**config.mk**
```make
export PLATFORM = ihp-sg13g2
export DESIGN_NAME = bash_f_round_seq
export DESIGN_NICKNAME = d
export VERILOG_FILES = /design/src/rtl/bash_f_round_seq.sv
export SDC_FILE = /design/constraint.sdc
export NUM_CORES = 1
export LEC_CHECK = 0
export ABC_AREA = 1
export BUFFER_PORTS_ARGS = -buffer_cell sg13g2_buf_2
export CAP_MARGIN = 20
export CORE_MARGIN = 20
export CORE_UTILIZATION = 55
export CTS_CLUSTER_DIAMETER = 150
export DETAILED_ROUTE_END_ITERATION = 8
export PLACE_DENSITY = 0.9
export SYNTH_ARGS = -nofsm -noshare
export SYNTH_HDL_FRONTEND = slang
export SYNTH_SLANG_ARGS = --single-unit
```
**constraint.sdc**
```tcl
create_clock -name clk -period 1.1 [get_ports clk]
set_input_delay 0 -clock clk [delete_from_list [all_inputs] [get_ports clk]]
set_output_delay 0 -clock clk [all_outputs]
set_load 0.03 [all_outputs]
```
**src/rtl/bash_f_round_seq.sv**
```systemverilog
// bash_f_round_seq
//   Round sequencer for the bash-f permutation core. After a start request it
//   presents the round index and 64-bit round constant (storage form) to the
//   round datapath. It steps to the next round whenever the datapath signals
//   adv_i. The constant LFSR is iterated internally.
//
// Ports
//   clk          clock, rising edge
//   rst          synchronous reset, active-high
//   start_i      start a permutation (honoured only in IDLE)
//   adv_i        datapath consumed the current constant; advance
//   abort_i      abandon the current run (only with BASH_F_SEQ_ABORT_EN)
//   busy_o       high in RUN and DONE
//   const_vld_o  round_o/const_o valid (RUN only)
//   round_o      round index, 1..ROUNDS in RUN, 0 otherwise
//   const_o      current round constant, storage (byte-swapped) form
//   last_o       valid and on the final round
//   done_o       one-cycle pulse after the final round was consumed
//
// Configuration
//   BASH_F_SEQ_ABORT_EN  adds abort_i. abort_i takes priority over adv_i in
//                        RUN and returns to IDLE without a done_o pulse.
//
// state | meaning
// ------+-----------------------------------------------------------
// IDLE  | waiting for start_i; round=0, const=C_INIT
// RUN   | presenting round 1..ROUNDS; advances on adv_i
// DONE  | one-cycle done_o pulse; returns to IDLE unconditionally
module bash_f_round_seq #(
  parameter int          ROUNDS = 24,
  parameter logic [63:0] C_INIT = 64'hB194BAC80A08F53B,
  parameter logic [63:0] C_POLY = 64'hAED8E07F99E12BDC,
  localparam int         RW     = $clog2(ROUNDS + 1)
) (
  input  logic          clk,
  input  logic          rst,
  input  logic          start_i,
  input  logic          adv_i,
`ifdef BASH_F_SEQ_ABORT_EN
  input  logic          abort_i,
`endif
  output logic          busy_o,
  output logic          const_vld_o,
  output logic [RW-1:0] round_o,
  output logic [63:0]   const_o,
  output logic          last_o,
  output logic          done_o
);

  typedef enum logic [1:0] {
    IDLE = 2'd0,
    RUN  = 2'd1,
    DONE = 2'd2
  } state_t;

  localparam logic [RW-1:0] ROUND_MAX = RW'(ROUNDS);
  localparam logic [RW-1:0] ROUND_ONE = RW'(1);

  state_t        state_q, state_d;
  logic [RW-1:0] round_q, round_d;
  logic [63:0]   const_q, const_d;

  function automatic logic [63:0] bswap64(input logic [63:0] v);
    logic [63:0] r;
    for (int i = 0; i < 8; i++) begin
      r[8*i +: 8] = v[8*(7-i) +: 8];
    end
    return r;
  endfunction

  // The LFSR is defined on the integer view of the constant. The register
  // holds the byte-swapped storage view, so the value is swapped in, shifted,
  // and swapped out. Storage bit 56 is the integer LSB.
  function automatic logic [63:0] next_const(input logic [63:0] c);
    logic [63:0] y;
    y = bswap64(bswap64(c) >> 1);
    if (c[56]) begin
      y = y ^ C_POLY;
    end
    return y;
  endfunction

  always_ff @(posedge clk) begin
    if (rst) begin
      state_q <= IDLE;
      round_q <= '0;
      const_q <= C_INIT;
    end else begin
      state_q <= state_d;
      round_q <= round_d;
      const_q <= const_d;
    end
  end

  always_comb begin
    state_d = state_q;
    round_d = round_q;
    const_d = const_q;
    case (state_q)
      IDLE: begin
        if (start_i) begin
          state_d = RUN;
          round_d = ROUND_ONE;
          const_d = C_INIT;
        end
      end
      RUN: begin
`ifdef BASH_F_SEQ_ABORT_EN
        if (abort_i) begin
          state_d = IDLE;
          round_d = '0;
          const_d = C_INIT;
        end else
`endif
        if (adv_i) begin
          if (round_q == ROUND_MAX) begin
            state_d = DONE;
            round_d = '0;
            const_d = C_INIT;
          end else begin
            round_d = round_q + ROUND_ONE;
            const_d = next_const(const_q);
          end
        end
      end
      DONE: begin
        state_d = IDLE;
      end
      default: begin
        state_d = IDLE;
        round_d = '0;
        const_d = C_INIT;
      end
    endcase
  end

  // Every output is a register or a decode of registered state, so there is
  // no combinational path from any input.
  assign busy_o      = (state_q == RUN) || (state_q == DONE);
  assign const_vld_o = (state_q == RUN);
  assign round_o     = round_q;
  assign const_o     = const_q;
  assign last_o      = (state_q == RUN) && (round_q == ROUND_MAX);
  assign done_o      = (state_q == DONE);

endmodule

```
### Word-level counts from Yosys, hierarchy flattened

Cells that the tools add are included.

| word-level totals | value |
|---|---|
| output and inout bits | 73 |
| flip-flop bits (word level) | 71 |

| operators by class | value |
|---|---|
| reduce and logical (&&, ||, !) cells | 5 |
| add/sub/neg operators | 1 |
| equal/unequal tests | 6 |
| muxes and demuxes | 13 |
| bitwise logic cells | 2 |

Operator list:

| cell | number |
|---|---|
| $mux 64 | 4 |
| $pmux 64 s3 | 1 |
| $not 36->36 | 1 |
| $mux 5 | 3 |
| $pmux 5 s3 | 1 |
| $mux 2 | 3 |
| $reduce_and 3->1 | 2 |
| $add 5x1->5 const B | 1 |
| $eq 5x5->1 const B | 1 |
| $ne 2x2->1 const B | 2 |
| $pmux 2 s2 | 1 |
| $eq 2x1->1 const B | 1 |
| $eq 2x2->1 const B | 1 |
| $logic_not 2->1 | 1 |
| $ne 2x1->1 const B | 1 |
| $logic_and 1x1->1 | 1 |
| $logic_or 1x1->1 | 1 |
| $not 1->1 | 1 |

### Longest topological paths before layout

Gate-level depths: netlist of the first run.

| logic depth | value |
|---|---|
| word-level depth | 5 |
| depth in mapped cells | 8 |

### Least setup slack after synthesis of the first run

OpenSTA, ideal clock, no wires.

| path | value |
|---|---|
| path kind | flip-flop to flip-flop |
| start | register state_q[1] |
| end | register const_q[56], in the netlist const_o[56] |
| stages on the path, launching flop included | 9 |
| library setup time | 0.121 ns |
| path buffers | 1 |
| arrival | 1.072 ns |
| path slack | -0.093 ns |
| data required time | 0.979 ns |
| clock period less this slack | 1.193 ns |
| cell sequence | dfrbpq_1 -> inv_1 -> nor2_1 -> inv_2 -> nand2_2 -> inv_2 -> a21oi_2 -> buf_8 -> nand2_1 |

| between the ends | value |
|---|---|
| word-level cells in the longest chain between the ends | 3 |
| elaborated cells on any way between the ends | 8 |
| those cells by class | eq/ne (4); mux (1); bitwise (1); reduce/logical (2) |

Ends and longest elaborated chain:

| element | line | RTL |
|---|---|---|
| start, declared | 59 | `state_t state_q, state_d;` |
| start signal, assigned | 89 | `state_q <= state_d;` |
| $eq 2x2->1 (*) | n/a |  |
| net done_o | 47 | `output logic done_o` |
| $not 1->1 (no source line) | n/a |  |
| $reduce_and 3->1 (no source line) | n/a |  |
| end signal, assigned | 91 | `const_q <= const_d;` |
| end, declared | 61 | `logic [63:0] const_q, const_d;` |

Mark *: on every way through the listed nets, which the timed path passes. The rest lies on a longest branch.
A chain may end at the register's enable or synchronous reset.

### Worst setup path after layout of the first run

| path | value |
|---|---|
| start | register state_q[0] |
| end | register const_q[13], in the netlist const_o[13] |

| between the ends | value |
|---|---|
| word-level cells in the longest chain between the ends | 3 |
| elaborated cells on any way between the ends | 8 |
| those cells by class | eq/ne (4); mux (1); bitwise (1); reduce/logical (2) |

Ends and longest elaborated chain:

| element | line | RTL |
|---|---|---|
| $eq 2x1->1, or another cell as far along | 99 | `case (state_q)` |
| $ne 2x2->1 (no source line) / $not 1->1 (equally long branches) | n/a |  |
| $reduce_and 3->1 (no source line) | n/a |  |

Several ways; a longest one is shown, not always the timed one.

==> impl_results.md, run 1 <==
- Status: finished, violations left
- Failing checks: max-fanout violations, negative setup slack
- Fin crit share: 1.047
- Clock share of power: 0.274
- CP startpoint kind: flop
- Setup violations, final: 3
- Clk buf depth: 2
- Max Clock Freq: 0.8684 GHz
- Worst endpoint required time: 1310 ps
- Final TNS setup: -60.87 ps
- Post-DP HPWL: 10.22 mm
- Initial core utilization: 0.5796
- Vias in the first global route: approximately 3100
- Yosys warns: 1
- Library cells used by synthesis: 22
- Hold Violations, Final: 0
- CTS tree: built
- Sequence of cells on the critical path: inv_4 > nor3_2 > nor2_2 > nand2_2 > buf_8 > buf_2 > nor2_1 > a21oi_1 > nand2_1
- Mapped Area: ~6300 um^2
- Final Slew Violations: 0
- Clock skew: between 3 and 4 ps
- Part of the power in registers: 0.557
- # Max-Cap Violations: 0
- Routed Antenna Nets: 0
- Most frequent cells in the layout: buf_2 (94), nand2_1 (71), tiehi (71)
- Post-Place Setup Slack: -5.742 ps
- Internal power: between 0.005 and 0.006 W
- Full die area: 21700 um^2
- I/O pins: 77
- Pins over their fanout limit: 1
- Peak VDD IR: 0.01086 V
- Fillers: between 400 and 500
- Via count: around 3200
- Clock sinks: around 70
- Final worst slack: -51.53 ps
- Seq cells post-synth: 71
- Die width: 147.3 um
- Critical Path Max Stage Delay: 220 ps
- P per Cell Area: between 700 and 800 nW/um^2
- Dpl cell area: between 7000 and 8000 um^2
- Grt ovf: 0
- Switching Fraction: 0.2205
- Static leakage: 206.3 nW
- Nets: 601
- Syn avg cell area: about 16 um^2
- RSZ-0062 raised after global routing: true
- Drt first-iter violations: 244
- First-pass DRT Iterations: 4
- Commonest non-fill, non-tap cell in the layout: buf_2
- First-pass GRT wire length: 20.74 mm
- Syn Inst Count: 385
- Hold Path Class: in2reg
- Combinational share of power: 0.169
- N_taps: 0
- Final WL: around 14 mm
- Slew margin rel.: 0.9242
- Area delta synth->final: 36.82%
- CTS Buf Count: 17
- Core area: 10920 um^2
- H-tree levels: 4
- Wire per inst: 23.11 um
- Post-synthesis sequential area ratio: 0.5493
- Share of cells above drive strength 1: 0.2566
- Crit. End Element: flop
- GRT Util Overall: 0.08590
- Clock-pin slew on the worst setup and hold paths: approximately 30 ps
- Initial antenna violation count: 0
- Post-layout min period: 1152 ps
- Root Driver: buf_4
- Die height: 147.3 um
- Worst-skew pair later-pin latency: 330 ps
- Net load switching power: 0.001474 W
- Worst reg2reg path depth: 9
- I/O Buffers: 76
- RePlAce Congestion: 0.5319
- Vias per cell: 5.313
- Hold path depth: 4
- Slowest-stage cell, CP: dfrbpq_2
- Tightest Pin Transition: 190.0 ps
- Diode count: 0
- Pin count of the biggest net entering global routing: 17
- # DRC: 0
- Row cnt: 27
- Total design power: about 0.0067 W
- Worst-path fanout max: 7
- Finished Cell Area: 8664 um^2
- Crit path arrival time: 1360 ps
- Setup CP Type: reg2reg
[area by class of cell]
type / count / area (um^2) / share of cell area
clock buffer: 17 / 391.9 / 0.04524
clock inverter: 9 / 48.99 / 0.005654
inverter: 12 / 79.83 / 0.009215
multi-input combinational: 274 / 2578 / 0.2976
sequential: 71 / 3482 / 0.4019
tie: 71 / 515.3 / 0.05948
timing repair buffer: 150 / 1568 / 0.1809
[flip-flops by register name, summed over array words and instances (netlist names)]
signal / flops
round_o: 5
const_o: 64
state_q: 2
[power groups by stage]
| stage | registers, W | clock network, W | logic, W |
|---|---|---|---|
| 2_1_floorplan | 0.00389 | 0 | 0.000498 |
| 3_3_place_gp | 0.00374 | 0 | 0.000961 |
| 3_5_place_dp | 0.00375 | 0 | 0.000994 |
| 4_1_cts | 0.00372 | 0.00186 | 0.00102 |
| 5_1_grt | 0.00374 | 0.00196 | 0.00122 |
| 6_report | 0.00373 | 0.00183 | 0.00113 |
[critical path, delay by kind of cell (launching register included)]
family	cells	cell delay (ps)
DFF	1	220
and+or+nand+nor	5	440
buffers and inverters	3	240
AOI/OAI and AO/OA	1	120
[synth_stat cells, drive strengths merged]
master  instances  share of area
nor2b          16          0.023
xor2           23          0.053
nand4           1         0.0017
nand2          77          0.089
a21oi          70           0.10
o21ai           5         0.0072
nor2           26          0.031
dfrbpq         71           0.55
and3            1         0.0020
buf            27          0.040
inv            12          0.011
tiehi           1         0.0011
xnor2          12          0.028
nand3          37          0.053
nor3            6         0.0097
[routing by layer]
layer   routed length (um)  track usage
Metal4                 699    0.0008560
Metal5                   0            0
Metal2                7503       0.2320
Metal3                5753       0.1244
[worst paths after layout]
kind	to	slack, ps	startpoint
setup reg to reg	const_o[13]	-50	state_q[0]
hold / removal	const_o[10]	260	rst
setup / recovery	const_o[13]	-50	state_q[0]
hold reg to reg	const_o[57]	320	const_o[57]
[timing repair]
item                                    4_1_cts  5_1_grt
hold endpoints to repair                     11        0
hold buffers                                  4        0
setup buffers                                 0       17
gates resized for setup                       9       42
endpoints found under the setup margin       40       68
pin swaps                                     0        7
[through the flow]
stage          cells    util  hold slack [ps]
2_1_floorplan    455       -            146.8
3_3_place_gp     557  0.7125            220.1
3_5_place_dp     557  0.7125            218.9
4_1_cts          587  0.7615            235.4
5_1_grt          604  0.7931            239.4
6_report         604  0.7931            258.5
[cells by family after synthesis]
kind of cell / synth area share
buffers and inverters: 0.05100
AOI/OAI and AO/OA: 0.1092
xor gates and xnor gates: 0.08023
DFF: 0.5493
and+or+nand+nor: 0.2092
other: 0.001146
(Power assumes the default switching activity.)
==> inputs of run 2 (changes only) <==
- TNS_END_PERCENT: default -> 50
==> impl_results.md, run 2 (synthesis results as in run 1) <==
- Critical Path Max Stage Delay: approximately 220 ps
- Final worst slack: -23.98 ps
- R2R setup slack: -20 ps
- Clock skew: 4.041 ps
- Worst endpoint required time: 1310 ps
- First-pass GRT wire length: 20.74 mm
- Row cnt: 27
- Final WL: 13.87 mm
- Slowest-stage cell, CP: dfrbpq_2
- Internal power: 0.005211 W
- WHS: roughly 260 ps
- Clock sinks: 71
- Worst-skew pair later-pin latency: 330 ps
- Die width: 147.3 um
- Clock-pin slew on the worst setup and hold paths: 30 ps
- Status: finished, violations left
- Part of the power in registers: 0.557
- Core area: 10920 um^2
- Sequence of cells on the critical path: inv_4 > nor3_2 > nor2_2 > nand2_2 > inv_2 > a21oi_2 > buf_8 > buf_1 > nand2_1
- RePlAce Congestion: 0.5319
- Drt first-iter violations: 196
- Setup violations, final: 3
- Failing checks: max-fanout violations, negative setup slack
- Vias in the first global route: around 3100
- Metal4 WL post-DR: 797 um
- Area of the multi-input gates: 2578 um^2
- Pin count of the biggest net entering global routing: 17
- Full die area: 21700 um^2
- First-pass DRT Iterations: 4
- Routed Antenna Nets: 0
- Die height: 147.3 um
- Final TNS setup: -31.76 ps
- Initial antenna violation count: 0
- Crit. End Element: flop
- Diode count: 0
- I/O pins: 77
- Post-layout min period: around 1100 ps
- Commonest non-fill, non-tap cell in the layout: buf_2
- Root Driver: buf_4
- Clock share of power: 0.274
- Initial core utilization: 0.5796
- Peak VDD IR: 0.01086 V
- CP startpoint kind: flop
- Metal3 wire len: 5.730 mm
- Tightest Pin Transition: 194.5 ps
- I/O Buffers: 76
- Grt ovf: 0
- P per Cell Area: 774.6 nW/um^2
- Worst-path fanout max: 5
- N_taps: 0
- Hold Path Class: in2reg
- Area delta synth->final: 36.28%
- Via count: 3161
- Post-Place Setup Slack: -5.742 ps
- Final Slew Violations: 0
- Reg area: 3482 um^2
- Setup CP Type: reg2reg
- CTS tree: built
- Net load switching power: roughly 0.0015 W
- Max Clock Freq: 0.8897 GHz
- Crit path arrival time: 1330 ps
- Largest register FFs: 64
- DRT Metal2 WL: around 7.3 mm
- Combinational share of power: 0.168
- Wire per inst: around 23 um
- RSZ-0062 raised after global routing: true
- Fin crit share: 1.022
- H-tree levels: 4
- # DRC: 0
- Static leakage: 207.7 nW
- Vias per cell: 5.277
- Most frequent cells in the layout: buf_2 (92), nand2_1 (71), tiehi (71)
- # Max-Cap Violations: 0
- Cells after DPL: ~560
- GRT Util Overall: 0.08590
- Nets: around 600
- Share of cells above drive strength 1: 0.2554
- Switching Fraction: 0.2203
- Clk buf depth: 2
- Fillers: between 400 and 500
- Post-DP HPWL: 10.22 mm
- Pins over their fanout limit: 1
- Hold Violations, Final: 0
- CTS Buf Count: 17
- Non-Filler Instances: around 600
- Slew margin rel.: 0.9224
run 2: changes by cell type in the layout (fill, tap and decap cells not counted), sizes merged:
| cell | before | now |
|---|---|---|
| buf | 163 | 158 |
run 2: final timing paths:
kind	startpoint	to	cells after the start
setup / recovery	state_q[0]	const_o[13]	9
hold / removal	rst	const_o[10]	4
setup reg to reg	state_q[0]	const_o[13]	9
hold reg to reg	const_o[57]	const_o[57]	2
run 2: timing repair:
item	4_1_cts	5_1_grt
hold buffers	4	0
setup buffers	0	12
pin swaps	0	4
endpoints found under the setup margin	40	68
hold endpoints to repair	11	0
resized for setup	9	41
run 2: power groups by stage:
stage               combinational [W]  sequential, W  clock, W
finish                        0.00113        0.00372   0.00183
global route                  0.00122        0.00374   0.00196
CTS                           0.00102        0.00372   0.00186
detailed placement           0.000994        0.00375         0
global placement             0.000961        0.00374         0
floorplan                    0.000498        0.00389         0
run 2: stage by stage:
stage	utilization	total power, W	cell area [um^2]
2_1_floorplan	-	0.004386	6844
3_3_place_gp	0.7125	0.004705	7784
3_5_place_dp	0.7125	0.004747	7784
4_1_cts	0.7615	0.006608	8319
5_1_grt	0.7899	0.006921	8629
6_report	0.7899	0.006684	8629
run 2: cell type report:
class / count / area share
tie cells: 71 / 0.05971
flip-flops and latches: 71 / 0.4035
clock buffers: 17 / 0.04542
repair buffers: 145 / 0.1779
clock inverters: 9 / 0.005677
multi-input cells: 274 / 0.2988
inverters: 12 / 0.009041
run 2: layer usage:
metal,vias up,share of wire,global-route usage
Metal1,1664,-,-
Metal5,-,0.00094,0
Metal2,1372,0.53,0.2320
Metal4,2,0.057,0.0008560
Metal3,123,0.41,0.1244
run 2: critical path, delay by kind of cell, from the launching register on:
kind	cells	cell delay, ps
and+or+nand+nor	4	370
buffers and inverters	4	290
DFF	1	220
AOI/OAI and AO/OA	1	120
==> inputs of run 3 (changes only) <==
- PLACE_DENSITY: 0.9 -> default
- PLACE_DENSITY_LB_ADDON: default -> 0.12
==> impl_results.md, run 3 (synthesis results as in run 1) <==
- Die width: 147.3 um
- Max Clock Freq: 0.8921 GHz
- Pins over their fanout limit: 1
- Peak VDD IR: 0.01058 V
- GRT Util Overall: 0.08280
- Routed Antenna Nets: 0
- Final TNS setup: -20.96 ps
- N_taps: 0
- I/O pins: slightly below 80
- # DRC: 0
- Vias in the first global route: 3118
- Core area: 10920 um^2
- Sequence of cells on the critical path: buf_2 > nor2_2 > inv_2 > nand2_2 > buf_8 > buf_2 > a21oi_1 > nand2_2
- Setup CP Type: reg2reg
- R2R setup slack: -20 ps
- Hold path depth: 3
- P per Cell Area: 765.3 nW/um^2
- Clock sinks: 71
- Initial antenna violation count: 0
- Setup violations, final: 1
- Worst endpoint required time: roughly 1300 ps
- I/O Buffers: 76
- Slew margin rel.: 0.9226
- Metal3 wire len: roughly 5.5 mm
- Tightest Pin Transition: between 150 and 200 ps
- Clock-pin slew on the worst setup and hold paths: 30 ps
- CP startpoint kind: flop
- Via count: 3198
- Largest register FFs: 64
- CTS Buf Count: 17
- R2r endpoint: const_o[0]
- Final Slew Violations: 0
- Post-layout min period: about 1100 ps
- Final WL: 13.70 mm
- Post-Place Setup Slack: -16.87 ps
- Share of cells above drive strength 1: 0.2687
- Initial core utilization: 0.5796
- Clk buf depth: 2
- Worst-skew pair later-pin latency: 330 ps
- Post-DP HPWL: 9.739 mm
- Most frequent cells in the layout: buf_2 (87), tiehi (71), dfrbpq_1 (69)
- DRT Metal2 WL: 7.357 mm
- Clock skew: 4.173 ps
- # Max-Cap Violations: 0
- Diode count: 0
- Vias per cell: 5.303
- Critical Path Max Stage Delay: about 210 ps
- Status: finished, violations left
- Hold Path Sink: const_o[9]
- Nets: 600
- RePlAce Congestion: 0.5114
- RSZ-0062 raised after global routing: true
- Full die area: 21700 um^2
- Final worst slack: -20.96 ps
- Drt first-iter violations: 216
- Root Driver: buf_4
- Row cnt: 27
- Area delta synth->final: 38.57%
- Wire per inst: 22.72 um
- Crit path arrival time: 1330 ps
- Hold Path Class: in2reg
- Static leakage: 200.9 nW
- WHS: 230.7 ps
- Metal4 WL post-DR: 830 um
- Crit. End Element: flop
- Pin count of the biggest net entering global routing: 17
- First-pass GRT wire length: 20.17 mm
- CTS tree: built
- Commonest non-fill, non-tap cell in the layout: buf_2
- Worst reg2reg path depth: 8
- Worst-path fanout max: 7
- First-pass DRT Iterations: 4
- Slowest-stage cell, CP: dfrbpq_2
- Hold Violations, Final: 0
- Die height: about 150 um
- Layout Utilization: 0.8032
- Fin crit share: 1.019
- H-tree levels: 4
- Failing checks: max-fanout violations, negative setup slack
- Grt ovf: 0
- Worst r2r src: state_q[0]
- Hold Crit Start: rst
[run 3: cell count changes in the layout (fill, tap and decap cells not counted), moves of 3 or more]
cell	change
nand2_1	-5
buf_4	+3
inv_2	+3
buf_1	+4
nand2_2	+5
buf_2	-5
[run 3: per-layer routing]
| metal | vias up | track usage | share of wire |
|---|---|---|---|
| Metal3 | 123 | 0.1197 | 0.40 |
| Metal5 | - | 0 | 0.0014 |
| Metal4 | 2 | 0.007062 | 0.061 |
| Metal1 | 1691 | - | - |
| Metal2 | 1382 | 0.2176 | 0.54 |
[run 3: per-stage QoR]
stage / total power [W] / std cells / area [um^2]
global placement: 0.004716 / 560 / 7800
global route: 0.006944 / 603 / 8774
finish: 0.006715 / 603 / 8774
detailed placement: 0.004742 / 560 / 7800
floorplan: 0.004386 / 455 / 6844
CTS: 0.006594 / 590 / 8339
[run 3: power breakdown]
part           switching [W]  total (W)  internal, W
logic               0.000659    0.00116     0.000497
clock network       0.000717    0.00184      0.00112
registers           0.000104    0.00372      0.00362
[run 3: how the worst max path moves through the flow]
stage	start	endpoint	slack [ps]	cells after the start
final	state_q[0]	const_o[0]	-20	8
after floorplan	state_q[0]	const_o[56]	20	6
after global routing	state_q[0]	const_o[0]	-90	9
after detailed placement	state_q[0]	const_o[54]	-20	8
after global placement	state_q[0]	const_o[54]	20	8
after CTS	state_q[0]	const_o[54]	0.5	8
[run 3: repair_timing]
action / CTS / global route
pin swaps: 1 / 8
setup buffers: 1 / 13
hold endpoints to repair: 5 / 0
hold buffers: 3 / 0
setup endpoints to repair: 24 / 61
resized for setup: 10 / 57
[run 3: worst max-delay path: cells and delay by family, from the launching register on]
kind                   cells  cell delay [ps]
buffers and inverters      4              380
AND/OR/NAND/NOR            3              270
flip-flops                 1              210
AO/OA/AOI/OAI              1              130
[run 3: layout make-up]
type / count / area, um^2
fill: 448 / 2150
timing repair buffer: 149 / 1660
clock inverter: 9 / 48.99
tie: 71 / 515.3
inverter: 12 / 78.02
sequential: 71 / 3482
clock buffer: 17 / 391.9
multi-input combinational: 274 / 2598
